**src/rtl/giraffe_uart_pkg.sv**
```systemverilog
// Shared definitions for the Giraffe UART transmitter slice.
package giraffe_uart_pkg;

  localparam logic [1:0] ST_IDLE  = 2'd0;
  localparam logic [1:0] ST_START = 2'd1;
  localparam logic [1:0] ST_DATA  = 2'd2;
  localparam logic [1:0] ST_STOP  = 2'd3;

  localparam logic UART_IDLE_LEVEL = 1'b1;

  // 50 MHz / 115200 baud
  localparam int CLKS_PER_BIT_DEF = 434;

  typedef enum logic [1:0] {
    IDLE  = ST_IDLE,
    START = ST_START,
    DATA  = ST_DATA,
    STOP  = ST_STOP
  } uart_state_t;

endpackage

```
**src/rtl/giraffe_uart_tx_if.sv**
```systemverilog
// Byte write handshake between the capture FSM (master) and the UART transmitter (slave).
interface giraffe_uart_tx_if #(
  parameter int N_data = 8
);
  logic              wreq;
  logic [N_data-1:0] wdata;
  logic              uart_rdy;

  modport master (output wreq, output wdata, input  uart_rdy);
  modport slave  (input  wreq, input  wdata, output uart_rdy);
endinterface

```
**src/rtl/giraffe_byte_fifo.sv**
```systemverilog
// Small first-word-fall-through byte FIFO; dout always shows the head entry.
module giraffe_byte_fifo #(
  parameter int N_data = 8,
  parameter int DEPTH  = 4
) (
  input  logic                       clk,
  input  logic                       nrst,
  input  logic                       push,
  input  logic                       pop,
  input  logic [N_data-1:0]          din,
  output logic [N_data-1:0]          dout,
  output logic [$clog2(DEPTH):0]     count,
  output logic                       full,
  output logic                       empty
);
  localparam int AW = $clog2(DEPTH);

  logic [N_data-1:0] mem [DEPTH];
  logic [AW-1:0]     wptr, rptr;
  logic              do_push, do_pop;

  // Guard against over/underflow even if a caller misbehaves.
  assign do_push = push & ~full;
  assign do_pop  = pop & ~empty;

  assign full  = (count == (AW+1)'(DEPTH));
  assign empty = (count == '0);
  assign dout  = mem[rptr];

  // Storage is only written on an accepted push, so X on din otherwise never lands here.
  always_ff @(posedge clk) begin
    if (do_push) mem[wptr] <= din;
  end

  // Pointers wrap naturally because DEPTH is a power of two.
  always_ff @(posedge clk or negedge nrst) begin
    if (!nrst) begin
      wptr  <= '0;
      rptr  <= '0;
      count <= '0;
    end else begin
      if (do_push) wptr <= wptr + 1'b1;
      if (do_pop)  rptr <= rptr + 1'b1;
      case ({do_push, do_pop})
        2'b10:   count <= count + 1'b1;
        2'b01:   count <= count - 1'b1;
        default: count <= count;
      endcase
    end
  end
endmodule

```
**src/rtl/giraffe_uart_tx.sv**
```systemverilog
// 8N1 UART transmitter fed through a small FIFO from the capture FSM.
module giraffe_uart_tx
  import giraffe_uart_pkg::*;
#(
  parameter int N_data       = 8,
  parameter int CLKS_PER_BIT = CLKS_PER_BIT_DEF,
  parameter int DEPTH        = 4
) (
  input  logic                clk,
  input  logic                nrst,
  giraffe_uart_tx_if.slave    bus,
  output logic                tx,
  output logic                busy,
  output logic                ovf
);
  localparam int AW = $clog2(DEPTH);
  localparam int TW = $clog2(CLKS_PER_BIT);
  localparam int BW = (N_data > 1) ? $clog2(N_data) : 1;

  uart_state_t       state;
  logic [TW-1:0]     timer;
  logic [BW-1:0]     bit_idx;
  logic [N_data-1:0] shift;
  logic [N_data-1:0] head;
  logic [AW:0]       count;
  logic              full, empty;
  logic              push, pop, bit_end;

  assign bus.uart_rdy = (count != (AW+1)'(DEPTH));
  assign push    = bus.wreq & bus.uart_rdy;
  assign bit_end = (timer == TW'(CLKS_PER_BIT-1));
  // Pop from IDLE, or at the very last stop-bit cycle for gapless back-to-back frames.
  assign pop     = ~empty & ((state == IDLE) | ((state == STOP) & bit_end));
  assign busy    = (state != IDLE) | ~empty;

  giraffe_byte_fifo #(.N_data(N_data), .DEPTH(DEPTH)) u_fifo (
    .clk   (clk),
    .nrst  (nrst),
    .push  (push),
    .pop   (pop),
    .din   (bus.wdata),
    .dout  (head),
    .count (count),
    .full  (full),
    .empty (empty)
  );

  // Sticky overflow: a write attempted while the FIFO is full is dropped.
  always_ff @(posedge clk or negedge nrst) begin
    if (!nrst)                ovf <= 1'b0;
    else if (bus.wreq & full) ovf <= 1'b1;
  end

  // Frame FSM; tx is registered so each bit starts on a clean edge.
  always_ff @(posedge clk or negedge nrst) begin
    if (!nrst) begin
      state   <= IDLE;
      tx      <= UART_IDLE_LEVEL;
      timer   <= '0;
      bit_idx <= '0;
      shift   <= '0;
    end else begin
      case (state)
        IDLE: begin
          timer <= '0;
          tx    <= UART_IDLE_LEVEL;
          if (pop) begin
            shift <= head;
            tx    <= ~UART_IDLE_LEVEL;
            state <= START;
          end
        end
        START: begin
          if (bit_end) begin
            timer   <= '0;
            bit_idx <= '0;
            tx      <= shift[0];
            state   <= DATA;
          end else begin
            timer <= timer + 1'b1;
          end
        end
        DATA: begin
          if (bit_end) begin
            timer <= '0;
            if (bit_idx == BW'(N_data-1)) begin
              tx    <= UART_IDLE_LEVEL;
              state <= STOP;
            end else begin
              bit_idx <= bit_idx + 1'b1;
              shift   <= shift >> 1;
              tx      <= shift[1];
            end
          end else begin
            timer <= timer + 1'b1;
          end
        end
        STOP: begin
          if (bit_end) begin
            timer <= '0;
            if (pop) begin
              shift <= head;
              tx    <= ~UART_IDLE_LEVEL;
              state <= START;
            end else begin
              state <= IDLE;
            end
          end else begin
            timer <= timer + 1'b1;
          end
        end
        default: state <= IDLE;
      endcase
    end
  end
endmodule

```
**src/flat_wrapper.sv**
```systemverilog
// flat-port wrapper written by rule: the top's interface ports become plain ports
module giraffe_uart_tx_flat import giraffe_uart_pkg::*;
#(
  parameter int N_data       = 8,
  parameter int CLKS_PER_BIT = CLKS_PER_BIT_DEF,
  parameter int DEPTH        = 4
)
  (clk, nrst, tx, busy, ovf, bus_wreq, bus_wdata, bus_uart_rdy);
  giraffe_uart_tx_if #(.N_data(N_data)) bus_i ();
  input  logic clk;
  input  logic nrst;
  output logic tx;
  output logic busy;
  output logic ovf;
  input wire logic [$bits(bus_i.wreq)-1:0] bus_wreq;
  input wire logic [$bits(bus_i.wdata)-1:0] bus_wdata;
  output wire logic [$bits(bus_i.uart_rdy)-1:0] bus_uart_rdy;
  assign bus_i.wreq = bus_wreq;
  assign bus_i.wdata = bus_wdata;
  assign bus_uart_rdy = bus_i.uart_rdy;
  giraffe_uart_tx #(.N_data(N_data), .CLKS_PER_BIT(CLKS_PER_BIT), .DEPTH(DEPTH)) u_core (.clk(clk), .nrst(nrst), .bus(bus_i), .tx(tx), .busy(busy), .ovf(ovf));
endmodule
```
**config.mk**
```make
export PLATFORM = asap7
export DESIGN_NAME = giraffe_uart_tx_flat
export DESIGN_NICKNAME = d
export VERILOG_FILES = /design/src/rtl/giraffe_uart_pkg.sv /design/src/rtl/giraffe_uart_tx_if.sv /design/src/rtl/giraffe_byte_fifo.sv /design/src/rtl/giraffe_uart_tx.sv /design/src/flat_wrapper.sv
export SDC_FILE = /design/constraint.sdc
export NUM_CORES = 1
export LEC_CHECK = 0
export CORE_MARGIN = 1
export CORE_UTILIZATION = 35
export CORNER = BC
export DETAILED_ROUTE_END_ITERATION = 8
export DONT_BUFFER_PORTS = 1
export PLACE_DENSITY_LB_ADDON = 0.1
export SETUP_SLACK_MARGIN = 2.0
export SLEW_MARGIN = 5
export SYNTH_ARGS = -nofsm -noshare
export SYNTH_HDL_FRONTEND = slang
export SYNTH_HIERARCHICAL = 1
export SYNTH_MINIMUM_KEEP_SIZE = 0
export SYNTH_SLANG_ARGS = --single-unit
```
**constraint.sdc**
```tcl
# times in ps, capacitances in fF
create_clock -name clk -period 305 [get_ports clk]
set_input_delay 45.75 -clock clk [delete_from_list [all_inputs] [get_ports clk]]
set_output_delay 45.75 -clock clk [all_outputs]
set_load 0.5 [all_outputs]
```
# Word level (Yosys, flattened, before mapping)

Memories as Yosys holds them, arrays and structs flattened.
Cells that the tools add are included.

Equality and inequality tests: 16
Reductions and logical operators: 11
Add/subtract/negate cells: 6
Mux-type cells: 28
Bitwise operators: 10

Operator list:

| kind                  | number |
|---|---|
| $mux W8               | 4 |
| $pmux W8 S3           | 1 |
| $pmux W9 S2           | 1 |
| $pmux W3 S2           | 2 |
| $reduce_and A4 Y1     | 3 |
| $mux W2               | 5 |
| $add A9 B1 Y9 const B | 1 |
| $eq A9 B9 Y1 const B  | 1 |
| $mux W1               | 9 |
| $mux W3               | 3 |
| $mux W9               | 1 |
| $ne A2 B1 Y1 const B  | 4 |
| $pmux W2 S4           | 1 |
| $add A3 B1 Y3 const B | 2 |
| $and A1 B1 Y1         | 6 |
| $eq A2 B2 Y1 const B  | 3 |
| $eq A3 B3 Y1 const B  | 2 |
| $ne A2 B2 Y1 const B  | 3 |
| $reduce_bool A2 Y1    | 3 |
| $reduce_and A5 Y1     | 1 |
| $add A2 B1 Y2 const B | 2 |
| $eq A2 B1 Y1 const B  | 2 |
| $pmux W1 S4           | 1 |
| $logic_not A3 Y1      | 1 |
| 7 further kinds       | 9 |

Memory bits (writable): 32
Bits of input ports: 11
Output and inout port bits: 4
Register bits after elaboration: 31
Memories: 1
Logic and storage cells: 81

Memory list:

| name              | words | bits a word | rd ports | clocked after memory_dff | write ports | line                    | RTL |
|---|---|---|---|---|---|---|---|
| u_core.u_fifo.mem | 4     | 8           | 1        | 0                        | 1           | giraffe_byte_fifo.sv:18 | `logic [N_data-1:0] mem [DEPTH];` |

# Depth between registers and ports, before layout

Gate-level depths: netlist of run 1.

Word-level depth: 7
Mapped depth: 10
Depth with buffers taken out: 8

# Cells and area by module

The synthesis of run 1 kept the hierarchy.

Modules (own cells, without submodules):

| module            | area an instance (um^2) | instances | cells an instance | sequential area each (um^2) |
|---|---|---|---|---|
| giraffe_byte_fifo | 28.183                  | 1         | 215               | 11.985 |
| giraffe_uart_tx   | 22.016                  | 1         | 145               | 9.098 |

# Worst setup path before layout of run 1

OpenSTA, ideal clock, no wires.

Path kind: reg2reg
From: register u_core.timer[4]
To: register u_core.u_fifo.count[2]
Slack: 81.7 ps
Arrival time: 208.6 ps
Stages on the path, launching flop included: 9
Library setup time: 14.7 ps
Data required time: 290.3 ps
Period minus slack after synthesis: 223.3 ps
Buffers on the path: 0
Cells stage by stage: DFFASRHQNx1 -> NOR2x1 -> AND5x1 -> NAND2x1 -> AOI21x1 -> INVx1 -> AND3x1 -> AO222x2 -> INVx1

Longest elaborated chain between the ends: 7
Elaborated cells between the ends (all ways): 9
Those cells by class: 3 x eq/ne; 1 x mux; 4 x bitwise; 1 x reduce/logical

RTL lines:

| item                                              | line                    | RTL |
|---|---|---|
| start, declared                                   | giraffe_uart_tx.sv:21   | `logic [TW-1:0] timer;` |
| start signal, assigned                            | giraffe_uart_tx.sv:80   | `timer <= timer + 1'b1;` |
| start signal, assigned                            | giraffe_uart_tx.sv:95   | `timer <= timer + 1'b1;` |
| start signal, assigned                            | giraffe_uart_tx.sv:109  | `timer <= timer + 1'b1;` |
| $eq A9 B9 Y1 (*)                                  | giraffe_uart_tx.sv:31   | `assign bit_end = (timer == TW'(CLKS_PER_BIT-1));` |
| $and A1 B1 Y1 (*)                                 | giraffe_uart_tx.sv:33   | `assign pop = ~empty & ((state == IDLE) \| ((state == STOP) & bit_end));` |
| $or A1 B1 Y1 (*)                                  | giraffe_uart_tx.sv:33   |  |
| $and A1 B1 Y1 (*)                                 | giraffe_uart_tx.sv:33   |  |
| named net u_core.pop                              | giraffe_uart_tx.sv:27   | `logic push, pop, bit_end;` |
| $and A1 B1 Y1 (*)                                 | giraffe_byte_fifo.sv:24 | `assign do_pop = pop & ~empty;` |
| $eq A2 B1 Y1 or $eq A2 B2 Y1 (tied branches)      | giraffe_byte_fifo.sv:44 | `case ({do_push, do_pop})` |
| $pmux W3 S2 or $reduce_bool A2 Y1 (tied branches) | n/a                     |  |
| end signal, assigned                              | giraffe_byte_fifo.sv:45 | `2'b10: count <= count + 1'b1;` |
| end signal, assigned                              | giraffe_byte_fifo.sv:46 | `2'b01: count <= count - 1'b1;` |
| end signal, assigned                              | giraffe_byte_fifo.sv:47 | `default: count <= count;` |
| end, declared                                     | giraffe_byte_fifo.sv:12 | `output logic [$clog2(DEPTH):0] count,` |

Mark *: on every way through the listed nets, which the timed path passes. The rest lies on a longest branch.
A chain may end at the register's enable or synchronous reset.

# Final worst setup path of run 1

From: register u_core.u_fifo.count[2]
To: register u_core.u_fifo.count[1]

Longest elaborated chain between the ends: 6
Elaborated cells between the ends (all ways): 13
Those cells by class: 4 x eq/ne; 1 x mux; 6 x bitwise; 2 x reduce/logical

RTL lines:

| item                                              | line                    | RTL |
|---|---|---|
| $logic_not A3 Y1 (*)                              | giraffe_byte_fifo.sv:27 | `assign empty = (count == '0);` |
| named net u_core.empty                            | giraffe_uart_tx.sv:26   | `logic full, empty;` |
| $not A1 Y1 (*)                                    | giraffe_uart_tx.sv:33   |  |
| $and A1 B1 Y1 (*)                                 | giraffe_uart_tx.sv:33   |  |
| named net u_core.pop                              | giraffe_uart_tx.sv:27   |  |
| $and A1 B1 Y1 (*)                                 | giraffe_byte_fifo.sv:24 |  |
| $eq A2 B1 Y1 or $eq A2 B2 Y1 (tied branches)      | giraffe_byte_fifo.sv:44 |  |
| $pmux W3 S2 or $reduce_bool A2 Y1 (tied branches) | n/a                     |  |

Marks and branches as above.

==> qor.txt, run 1 <==
Post-Route Setup TNS - 0 ps
Io pins - 15
Worst rel slew slack - 65.6%
Nets - 405
Hold Path Stages - 2
Clock Pin Slew Worst Setup and Hold Paths - 18 ps
Synth area leader - DFFASRHQNx1
Number of warnings issued by yosys - 34
GRT Total Usage - 5.97%
Max clock buf depth - 2
Clock Skew - 3.29 ps
Peak supply drop - 4.63 mV
Largest net degree at the start of global routing - 35
Router iterations before antenna repair - 2
Hold Fails Final Rpt - 0
Routed Antenna Nets - 0
Crit path DAT - 288 ps
Status - finished, final reports clean
DR iter-0 viols - 59
FF-to-FF path depth - 8
Core Region - 142 um2
Asr flop ratio synth - 49.2%
Placed cell count - 459
CTS tree - built
Layout cell share with drive strength beyond 1 - 26.6%
Hold EP - u_core/u_fifo/mem[1][3]
DIE HEIGHT - 14.0 um
Syn Std Cell Area - 50.2 um2
Finished Layout Cells - 487
Clock sinks - 63
Final period util - 83.1%
CTS Buf Count - 9
Rows - 44
Seq cells post-synth - 63
Critical path's largest stage delay - 66 ps
Worst R2R Setup Slack - 52 ps
Final Slew Violations - 0
Critical R2R Launch - u_core/u_fifo/count[2]
First-pass GRT wire length - 1470 um
Lkg Pwr - 29.8 nW
Root buf cell - BUFx4
Wire length on M2 - 413 um
Vias in the first global route - 2979
FF-to-FF End - u_core/u_fifo/count[1]
Post_cts resized - 0
Port bufs - 0
Top-count cell post-synth - NAND2x1
Drt wl/cell - 1.85 um
Worst skew pair latency - 47 ps
Routed vias/inst - 6.64
Setup Buffers After CTS - 0
Worst Setup Start Kind - flip-flop
H-tree levels - 3
WL final - 903 um
Highest Signal Layer - M5
Synth Flop Type - DFFHQNx1
GRT overflow - 0
GPL Wtd Cong - 0.527
ANT cells - 0
# setup viols final - 0
Hold_sp - bus_wdata[3]
Synth top area cells - DFFASRHQNx1, DFFHQNx1, NAND2x1, OA21x2, AO21x1
Req. time, crit path - 339 ps
Avg Cell Area, Syn - 0.139 um2
Seq/Total Area, Yosys - 42.0%
DRC - 0
Initial Utilization - 35.4%
Power Dens Cells - 22500 mW/mm2
Worst Path Max Fanout - 9
Die footprint - 195 um2
CP Cell Sequence - AND3x1, INVx1, NAND2x1, AOI21x1, INVx1, AND3x1, OA21x2, AO21x1
Distinct cell type count of the synthesized netlist - 40
Setup crit end kind - flip-flop
Area delta synth->final - 9.32%
Hold Path Class - in -> reg
Critical path's slowest cell - DFFASRHQNx1
M3 WL post-DR - 422 um
Fmax - 3.95 GHz
Mapped Cells - 360
Min cycle time layout - 253 ps
Dpl hpwl - 599 um
RSZ-0062 raised after global routing - no
Fillers - 710
Via count - 3236
Routed M4 length - 43 um
Synth cell count leaders - NAND2x1, INVx1, DFFHQNx1, DFFASRHQNx1, AO21x1
Max-Cap Viols - 0
Worst Tran Pin Value - 110 ps
CP Class - reg -> reg
Die Wd - 14.0 um
Synth top area share - 23.4%
==> state kept, by name, summed over array words and instances, names as in the netlist <==
register / count
u_core/u_fifo/count: 3
u_core/state: 2
u_core/u_fifo/rptr: 2
u_core/u_fifo/mem: 32
u_core/tx: 1
u_core/bit_idx: 3
u_core/u_fifo/wptr: 2
u_core/shift: 8
u_core/ovf: 1
u_core/timer: 9
==> worst max path at each step <==
| stage | end | from | slack [ps] | cells after the start |
|---|---|---|---|---|
| final | u_core/u_fifo/count[1] | u_core/u_fifo/count[2] | 52 | 8 |
| after detailed placement | u_core/u_fifo/count[1] | u_core/u_fifo/count[2] | 54 | 8 |
| after floorplan | u_core/u_fifo/count[2] | u_core/timer[4] | 82 | 8 |
| after global placement | u_core/u_fifo/count[1] | u_core/u_fifo/count[2] | 59 | 8 |
| after CTS | u_core/u_fifo/count[1] | u_core/u_fifo/count[2] | 52 | 8 |
| after global routing | u_core/u_fifo/count[1] | u_core/u_fifo/count[2] | 42 | 8 |
==> report_power, final <==
part	switching, mW	internal, mW
Combinational	0.190	0.227
Clock	0.126	0.168
Sequential	0.0820	0.440
==> kinds of logic after synthesis <==
kind of cell	share of synthesized area (%)
compound gates	25.6
buf+inv	8.60
flops	42.0
xor+xnor	2.96
simple gates	20.6
other cells	0.174
==> layout make-up <==
type,count,area [um2],area share [%]
Clock buffer,12,1.87,3.40
Clock inverter,4,0.292,0.531
Tie cell,31,1.36,2.47
Tap cell,88,2.57,4.68
Sequential cell,63,21.1,38.4
Timing Repair Buffer,15,1.20,2.18
Multi-Input combinational cell,233,24.7,45.0
Inverter,41,1.81,3.29
==> layout by cell type (no fill, tap or decap), types with 2 or more instances in the layout <==
| cell type | n |
|---|---|
| OR5x1 | 2 |
| TIEHIx1 | 31 |
| AOI22x1 | 6 |
| AOI211x1 | 3 |
| OAI21x1 | 11 |
| DFFASRHQNx1 | 31 |
| BUFx3 | 2 |
| DFFHQNx1 | 32 |
| AO211x2 | 2 |
| AND3x1 | 24 |
| AND2x2 | 7 |
| INVx3 | 4 |
| XNOR2x2 | 4 |
| NAND2x2 | 2 |
| OA31x2 | 5 |
| XOR2x2 | 2 |
| OR2x2 | 3 |
| BUFx4 | 9 |
| BUFx24 | 2 |
| NAND2x1 | 44 |
| OA21x2 | 26 |
| AO21x1 | 29 |
| OA211x2 | 18 |
| XNOR2x1 | 3 |
| AND4x1 | 3 |
| NOR2x1 | 15 |
| INVx1 | 40 |
| BUFx2 | 13 |
| OR3x1 | 8 |
| OR4x1 | 4 |
| AOI21x1 | 3 |
| AO22x2 | 2 |
==> metal layers <==
layer / up-vias / track usage (%)
M5: 0 / 2.22
M4: 19 / 1.70
M1: 1260 / -
M3: 105 / 11.0
M7: - / 0
M2: 1852 / 14.3
M6: 0 / 0
==> timing repair <==
| action | 4_1_cts | 5_1_grt |
|---|---|---|
| hold endpoints to repair | 51 | 2 |
| hold buffers | 11 | 1 |
| setup endpoints to repair | 0 | 0 |
==> through the flow <==
| stage | hold WS (ps) | util, % | power (mW) | cell area, um2 | worst slack [ps] |
|---|---|---|---|---|---|
| 3_3_place_gp | 29.9 | 36.6 | 0.940 | 51.8 | 59.4 |
| 6_report | 7.21 | 38.7 | 1.23 | 54.9 | 51.5 |
| 2_1_floorplan | 20.0 | - | 0.948 | 51.5 | 81.7 |
| 5_1_grt | 4.10 | 38.7 | 1.28 | 54.9 | 41.8 |
| 4_1_cts | 0.132 | 38.7 | 1.24 | 54.8 | 52.0 |
| 3_5_place_dp | 30.1 | 36.6 | 0.942 | 51.8 | 54.0 |
==> critical path, delay by kind of cell, from the launching register on <==
kind                   cells  cell delay, ps
flip-flops                 1              66
buffers and inverters      2              36
AO/OA/AOI/OAI              3              49
AND/OR/NAND/NOR            3              89
Power figures use the tool's default switching activity.
==> inputs of run 2 (changes only) <==
==> constraint.sdc (replaced) <==
# times in ps, capacitances in fF
create_clock -name clk -period 231 [get_ports clk]
set_input_delay 34.65 -clock clk [delete_from_list [all_inputs] [get_ports clk]]
set_output_delay 34.65 -clock clk [all_outputs]
set_load 0.5 [all_outputs]
==> run 2 against run 1 <==
  * First-iteration DRC count increased by 64%
  * Sequential share of layout area decreased by 1.0 points
  * Critical endpoint is now u_core/u_fifo/mem[2][5]
  * Critical path type unchanged
  * Cell count grew 4.1%
==> qor.txt, run 2 (same netlist as run 1, synthesis figures left out) <==
Status - finished, final reports clean
Io pins - 15
M2 usage - 13.8%
Crit path DAT - 257 ps
Router iterations before antenna repair - 4
Setup Buffers After CTS - 0
First-pass GRT wire length - 1460 um
H-tree levels - 3
M3 GRT Util - 11.2%
Lkg Pwr - 32.0 nW
Final Util - 39.7%
Initial Utilization - 35.4%
Dpl hpwl - 635 um
Vias in the first global route - 3077
Setup WS pre-CTS - 18.4 ps
Hold EP - u_core/u_fifo/mem[3][2]
Max clock buf depth - 2
Peak supply drop - 4.92 mV
ANT cells - 0
Final Slew Violations - 0
RSZ-0062 raised after global routing - no
Power Dens Cells - 28400 mW/mm2
Worst rel slew slack - 66.0%
CTS tree - built
Via count - 3232
FF-to-FF path depth - 8
GPL Wtd Cong - 0.515
Commonest non-fill, non-tap cell in the layout - NAND2x1
Core Region - 142 um2
Hold_buf cts - 12
GRT Total Usage - 5.93%
Critical path's slowest cell - DFFASRHQNx1
Min cycle time layout - 217 ps
Port bufs - 0
Hold Path Class - in -> reg
Layout cell share with drive strength beyond 1 - 30.1%
Clock Pin Slew Worst Setup and Hold Paths - 18 ps
Hold Path Stages - 2
Final period util - 94.1%
FF-to-FF End - u_core/u_fifo/mem[2][5]
Die footprint - 195 um2
Post_cts resized - 0
Worst Tran Pin Value - 109 ps
Req. time, crit path - 271 ps
Routed vias/inst - 6.37
Die Wd - 14.0 um
CP Cell Sequence - INVx2, INVx1, OR3x1, AND2x2, NAND2x1, AO211x2, OA21x2, BUFx2
Biggest regs - u_core/u_fifo/mem x32, u_core/timer x9, u_core/shift x8
Most frequent cells in the layout - NAND2x1, INVx1, DFFHQNx1
Setup ws final - 13.7 ps
Root buf cell - BUFx4
Largest net degree at the start of global routing - 32
Critical R2R Launch - u_core/u_fifo/count[2]
Clock Skew - 2.86 ps
Global-route M4 utilization - 1.67%
Drt wl/cell - 1.76 um
Worst skew pair latency - 47 ps
CP Class - reg -> reg
Hold_sp - bus_wdata[2]
Clock sinks - 63
Rows - 44
Worst R2R Setup Slack - 14 ps
DIE HEIGHT - 14.0 um
Global routing's busiest layer - M2
Area delta synth->final - 12.3%
Design area - 56.4 um2
Max-Cap Viols - 0
# setup viols final - 0
Placed cell area - 53.7 um2
DRC - 0
Critical path's largest stage delay - 50 ps
WL final - 894 um
Worst Setup SP - u_core/u_fifo/count[2]
CTS Buf Count - 9
Max reg flops - 32
Most flops, register - u_core/u_fifo/mem
GRT overflow - 0
Worst Path Max Fanout - 16
DR iter-0 viols - 97
Post-Route Setup TNS - 0 ps
Fmax - 4.60 GHz
Hold Fails Final Rpt - 0
Routed Antenna Nets - 0
Nets - 426
Worst Setup Start Kind - flip-flop
Setup crit end kind - flip-flop
## run 2: changes by cell type in the layout (fill, tap and decap cells not counted)
cell | before | now
BUFx3 | 2 | 21
BUFx6f | 1 | 2
INVx5 | 0 | 1
BUFx24 | 2 | 1
## run 2: how the worst max path moves through the flow
stage,endpoint,slack (ps),depth (start not counted)
CTS,u_core/u_fifo/mem[2][5],15,8
detailed placement,u_core/u_fifo/count[2],18,8
global route,u_core/u_fifo/mem[2][5],6,8
floorplan,u_core/u_fifo/count[2],8,8
finish,u_core/u_fifo/mem[2][5],14,8
global placement,u_core/u_fifo/count[2],20,8
## run 2: report_power, final
part / leakage, nW / internal (mW) / switching [mW]
Clock: 1.42 / 0.163 / 0.166
Combinational: 22.2 / 0.326 / 0.275
Sequential: 8.30 / 0.581 / 0.0898
Total: 32.0 / 1.07 / 0.531
## run 2: area by class of cell
type	instances	area [um2]
well taps	88	2.57
clock inverters	5	0.394
fillers	731	85.4
inverters	41	1.81
tie cells	31	1.36
clock buffers	10	1.36
multi-input cells	233	24.7
flip-flops and latches	63	21.1
repair buffers	36	3.08
## run 2: routing by layer
metal	share of wire, %	wire length [um]
M2	45	400
M4	4.3	38
M7	0	0
M5	2.6	23
M6	0	0
M3	48	431
## run 2: critical path: cells and delay by family, from the launching register on
kind	cells	cell delay (ps)
and+or+nand+nor	3	54
buffers and inverters	3	33
AOI/OAI and AO/OA	2	63
DFF	1	50
## run 2: metrics by stage
step	hold slack, ps	power, mW	std cells
floorplan	8.86	1.25	389
global placement	18.9	1.27	479
detailed placement	19.0	1.27	479
CTS	0.431	1.61	506
global route	0.280	1.66	507
finish	3.62	1.60	507
==> inputs of run 3 (changes only) <==
--- a/config.mk
+++ b/config.mk
@@ -10,7 +10,7 @@
 export CORNER = BC
 export DETAILED_ROUTE_END_ITERATION = 8
 export DONT_BUFFER_PORTS = 1
-export PLACE_DENSITY_LB_ADDON = 0.1
+export PLACE_DENSITY = 0.64
 export SETUP_SLACK_MARGIN = 2.0
 export SLEW_MARGIN = 5
 export SYNTH_ARGS = -nofsm -noshare
==> run 3 against run 2 <==
  * Via count up 0.84%
  * Non-clock buffer count fell by 4
  * Power shrank 2.7%
  * Design area shrank 1.0%
  * Die area stayed put
  * Cell count fell by 0.59%
  * Worst hold slack got worse by 2.0 ps
  * Combinational power fell by 0.8%
  * Utilization down 0.40 points
  * Routed wire length is 6.2% lower
  * Critical endpoint is now u_core/u_fifo/count[2]
==> qor.txt, run 3 (same netlist as run 1, synthesis figures left out) <==
Status - finished, final reports clean
Die Wd - 14.0 um
Initial Utilization - 35.4%
DRC - 0
CTS tree - built
Lkg Pwr - 31.3 nW
Largest net degree at the start of global routing - 35
M3 WL post-DR - 415 um
Design area - 55.8 um2
WL final - 839 um
Core Region - 142 um2
Worst Setup Start Kind - flip-flop
Setup WS pre-CTS - 8.20 ps
Clock Pin Slew Worst Setup and Hold Paths - 18 ps
Drt wl/cell - 1.66 um
Fmax - 4.60 GHz
Power Dens Cells - 27900 mW/mm2
GRT Total Usage - 5.60%
Clock sinks - 63
Dpl hpwl - 572 um
Final hold slack - 1.63 ps
Port bufs - 0
Biggest regs - u_core/u_fifo/mem x32, u_core/timer x9, u_core/shift x8
Die footprint - 195 um2
Area delta synth->final - 11.1%
Root buf cell - BUFx4
Hold Path Class - in -> reg
Final period util - 94.2%
Rows - 44
Worst skew pair latency - 47 ps
Min cycle time layout - 218 ps
First-pass GRT wire length - 1410 um
Crit path DAT - 251 ps
Most flops, register - u_core/u_fifo/mem
# setup viols final - 0
CP Class - reg -> reg
Post_cts resized - 0
ANT cells - 0
Via count - 3259
Nets - 422
Max-Cap Viols - 0
Worst Tran Pin Value - 103 ps
H-tree levels - 3
Routed Antenna Nets - 0
Worst Path Max Fanout - 6
Fillers - 683
Placed cell area - 53.2 um2
Vias in the first global route - 3061
Layout cell share with drive strength beyond 1 - 29.6%
Worst rel slew slack - 67.9%
Setup crit end kind - flip-flop
Req. time, crit path - 264 ps
Routed M4 length - 56 um
CTS Buf Count - 9
GRT overflow - 0
RSZ-0062 raised after global routing - no
DIE HEIGHT - 14.0 um
Post-Route Setup TNS - 0 ps
Commonest non-fill, non-tap cell in the layout - NAND2x1
Final Slew Violations - 0
Max reg flops - 32
Io pins - 15
Hold Fails Final Rpt - 0
Peak supply drop - 5.93 mV
Most frequent cells in the layout - NAND2x1, INVx1, DFFHQNx1
GPL Wtd Cong - 0.530
Routed vias/inst - 6.47
Wire length on M2 - 353 um
Max clock buf depth - 2
Clock Skew - 3.06 ps
Setup ws final - 13.5 ps
DR iter-0 viols - 65
Router iterations before antenna repair - 4
run 3: cell types whose count changed in the layout (fill, tap and decap cells not counted), sizes merged:
cell and delta:
INV +1, BUF -4
run 3: metrics by stage:
stage / std cells / util [%] / power (mW)
floorplan: 389 / - / 1.25
global placement: 475 / 37.6 / 1.26
detailed placement: 475 / 37.6 / 1.27
CTS: 502 / 39.2 / 1.57
global route: 504 / 39.3 / 1.62
finish: 504 / 39.3 / 1.56
run 3: layout make-up:
type | instances | area [um2] | share of cell area [%]
inverters | 41 | 1.81 | 3.24
repair buffers | 32 | 2.68 | 4.81
flip-flops and latches | 63 | 21.1 | 37.8
clock inverters | 6 | 0.539 | 0.967
tie cells | 31 | 1.36 | 2.43
multi-input cells | 233 | 24.7 | 44.3
well taps | 88 | 2.57 | 4.60
clock buffers | 10 | 1.04 | 1.86
run 3: where the power goes:
part / switching (mW) / internal, mW
clock: 0.171 / 0.121
combinational: 0.273 / 0.323
sequential: 0.0880 / 0.581
run 3: layer usage:
layer | share of wire (%) | up-vias | global-route usage, %
M1 | - | 1295 | -
M2 | 42 | 1818 | 12.9
M3 | 49 | 132 | 10.9
M4 | 6.7 | 14 | 2.08
M5 | 1.7 | 0 | 1.30
M6 | 0 | 0 | 0
M7 | 0 | - | 0
run 3: critical path, stage by stage (launching register included):
cell	delay, ps
DFFASRHQNx1	46
NOR2x1	10
AND5x1	38
NAND2x1	20
AOI21x1	18
INVx1	15
AND3x1	20
AO222x2	30
INVx1	6
run 3: what timing repair did:
action                     in CTS  in global routing
hold buffers                   11                  1
hold endpoints to repair       61                  1
setup buffers                   0                  1
setup endpoints to repair       0                  1
run 3: final timing paths:
kind | startpoint | end | slack (ps) | depth (start not counted)
setup / recovery | u_core/timer[5] | u_core/u_fifo/count[2] | 13 | 8
hold / removal | bus_wdata[5] | u_core/u_fifo/mem[3][5] | 2 | 3
setup reg to reg | u_core/timer[5] | u_core/u_fifo/count[2] | 13 | 8
hold reg to reg | u_core/u_fifo/mem[1][5] | u_core/u_fifo/mem[1][5] | 38 | 1
max in group asynchronous | nrst | u_core/tx | 183 | 1
min in group asynchronous | nrst | u_core/bit_idx[1] | 4 | 1
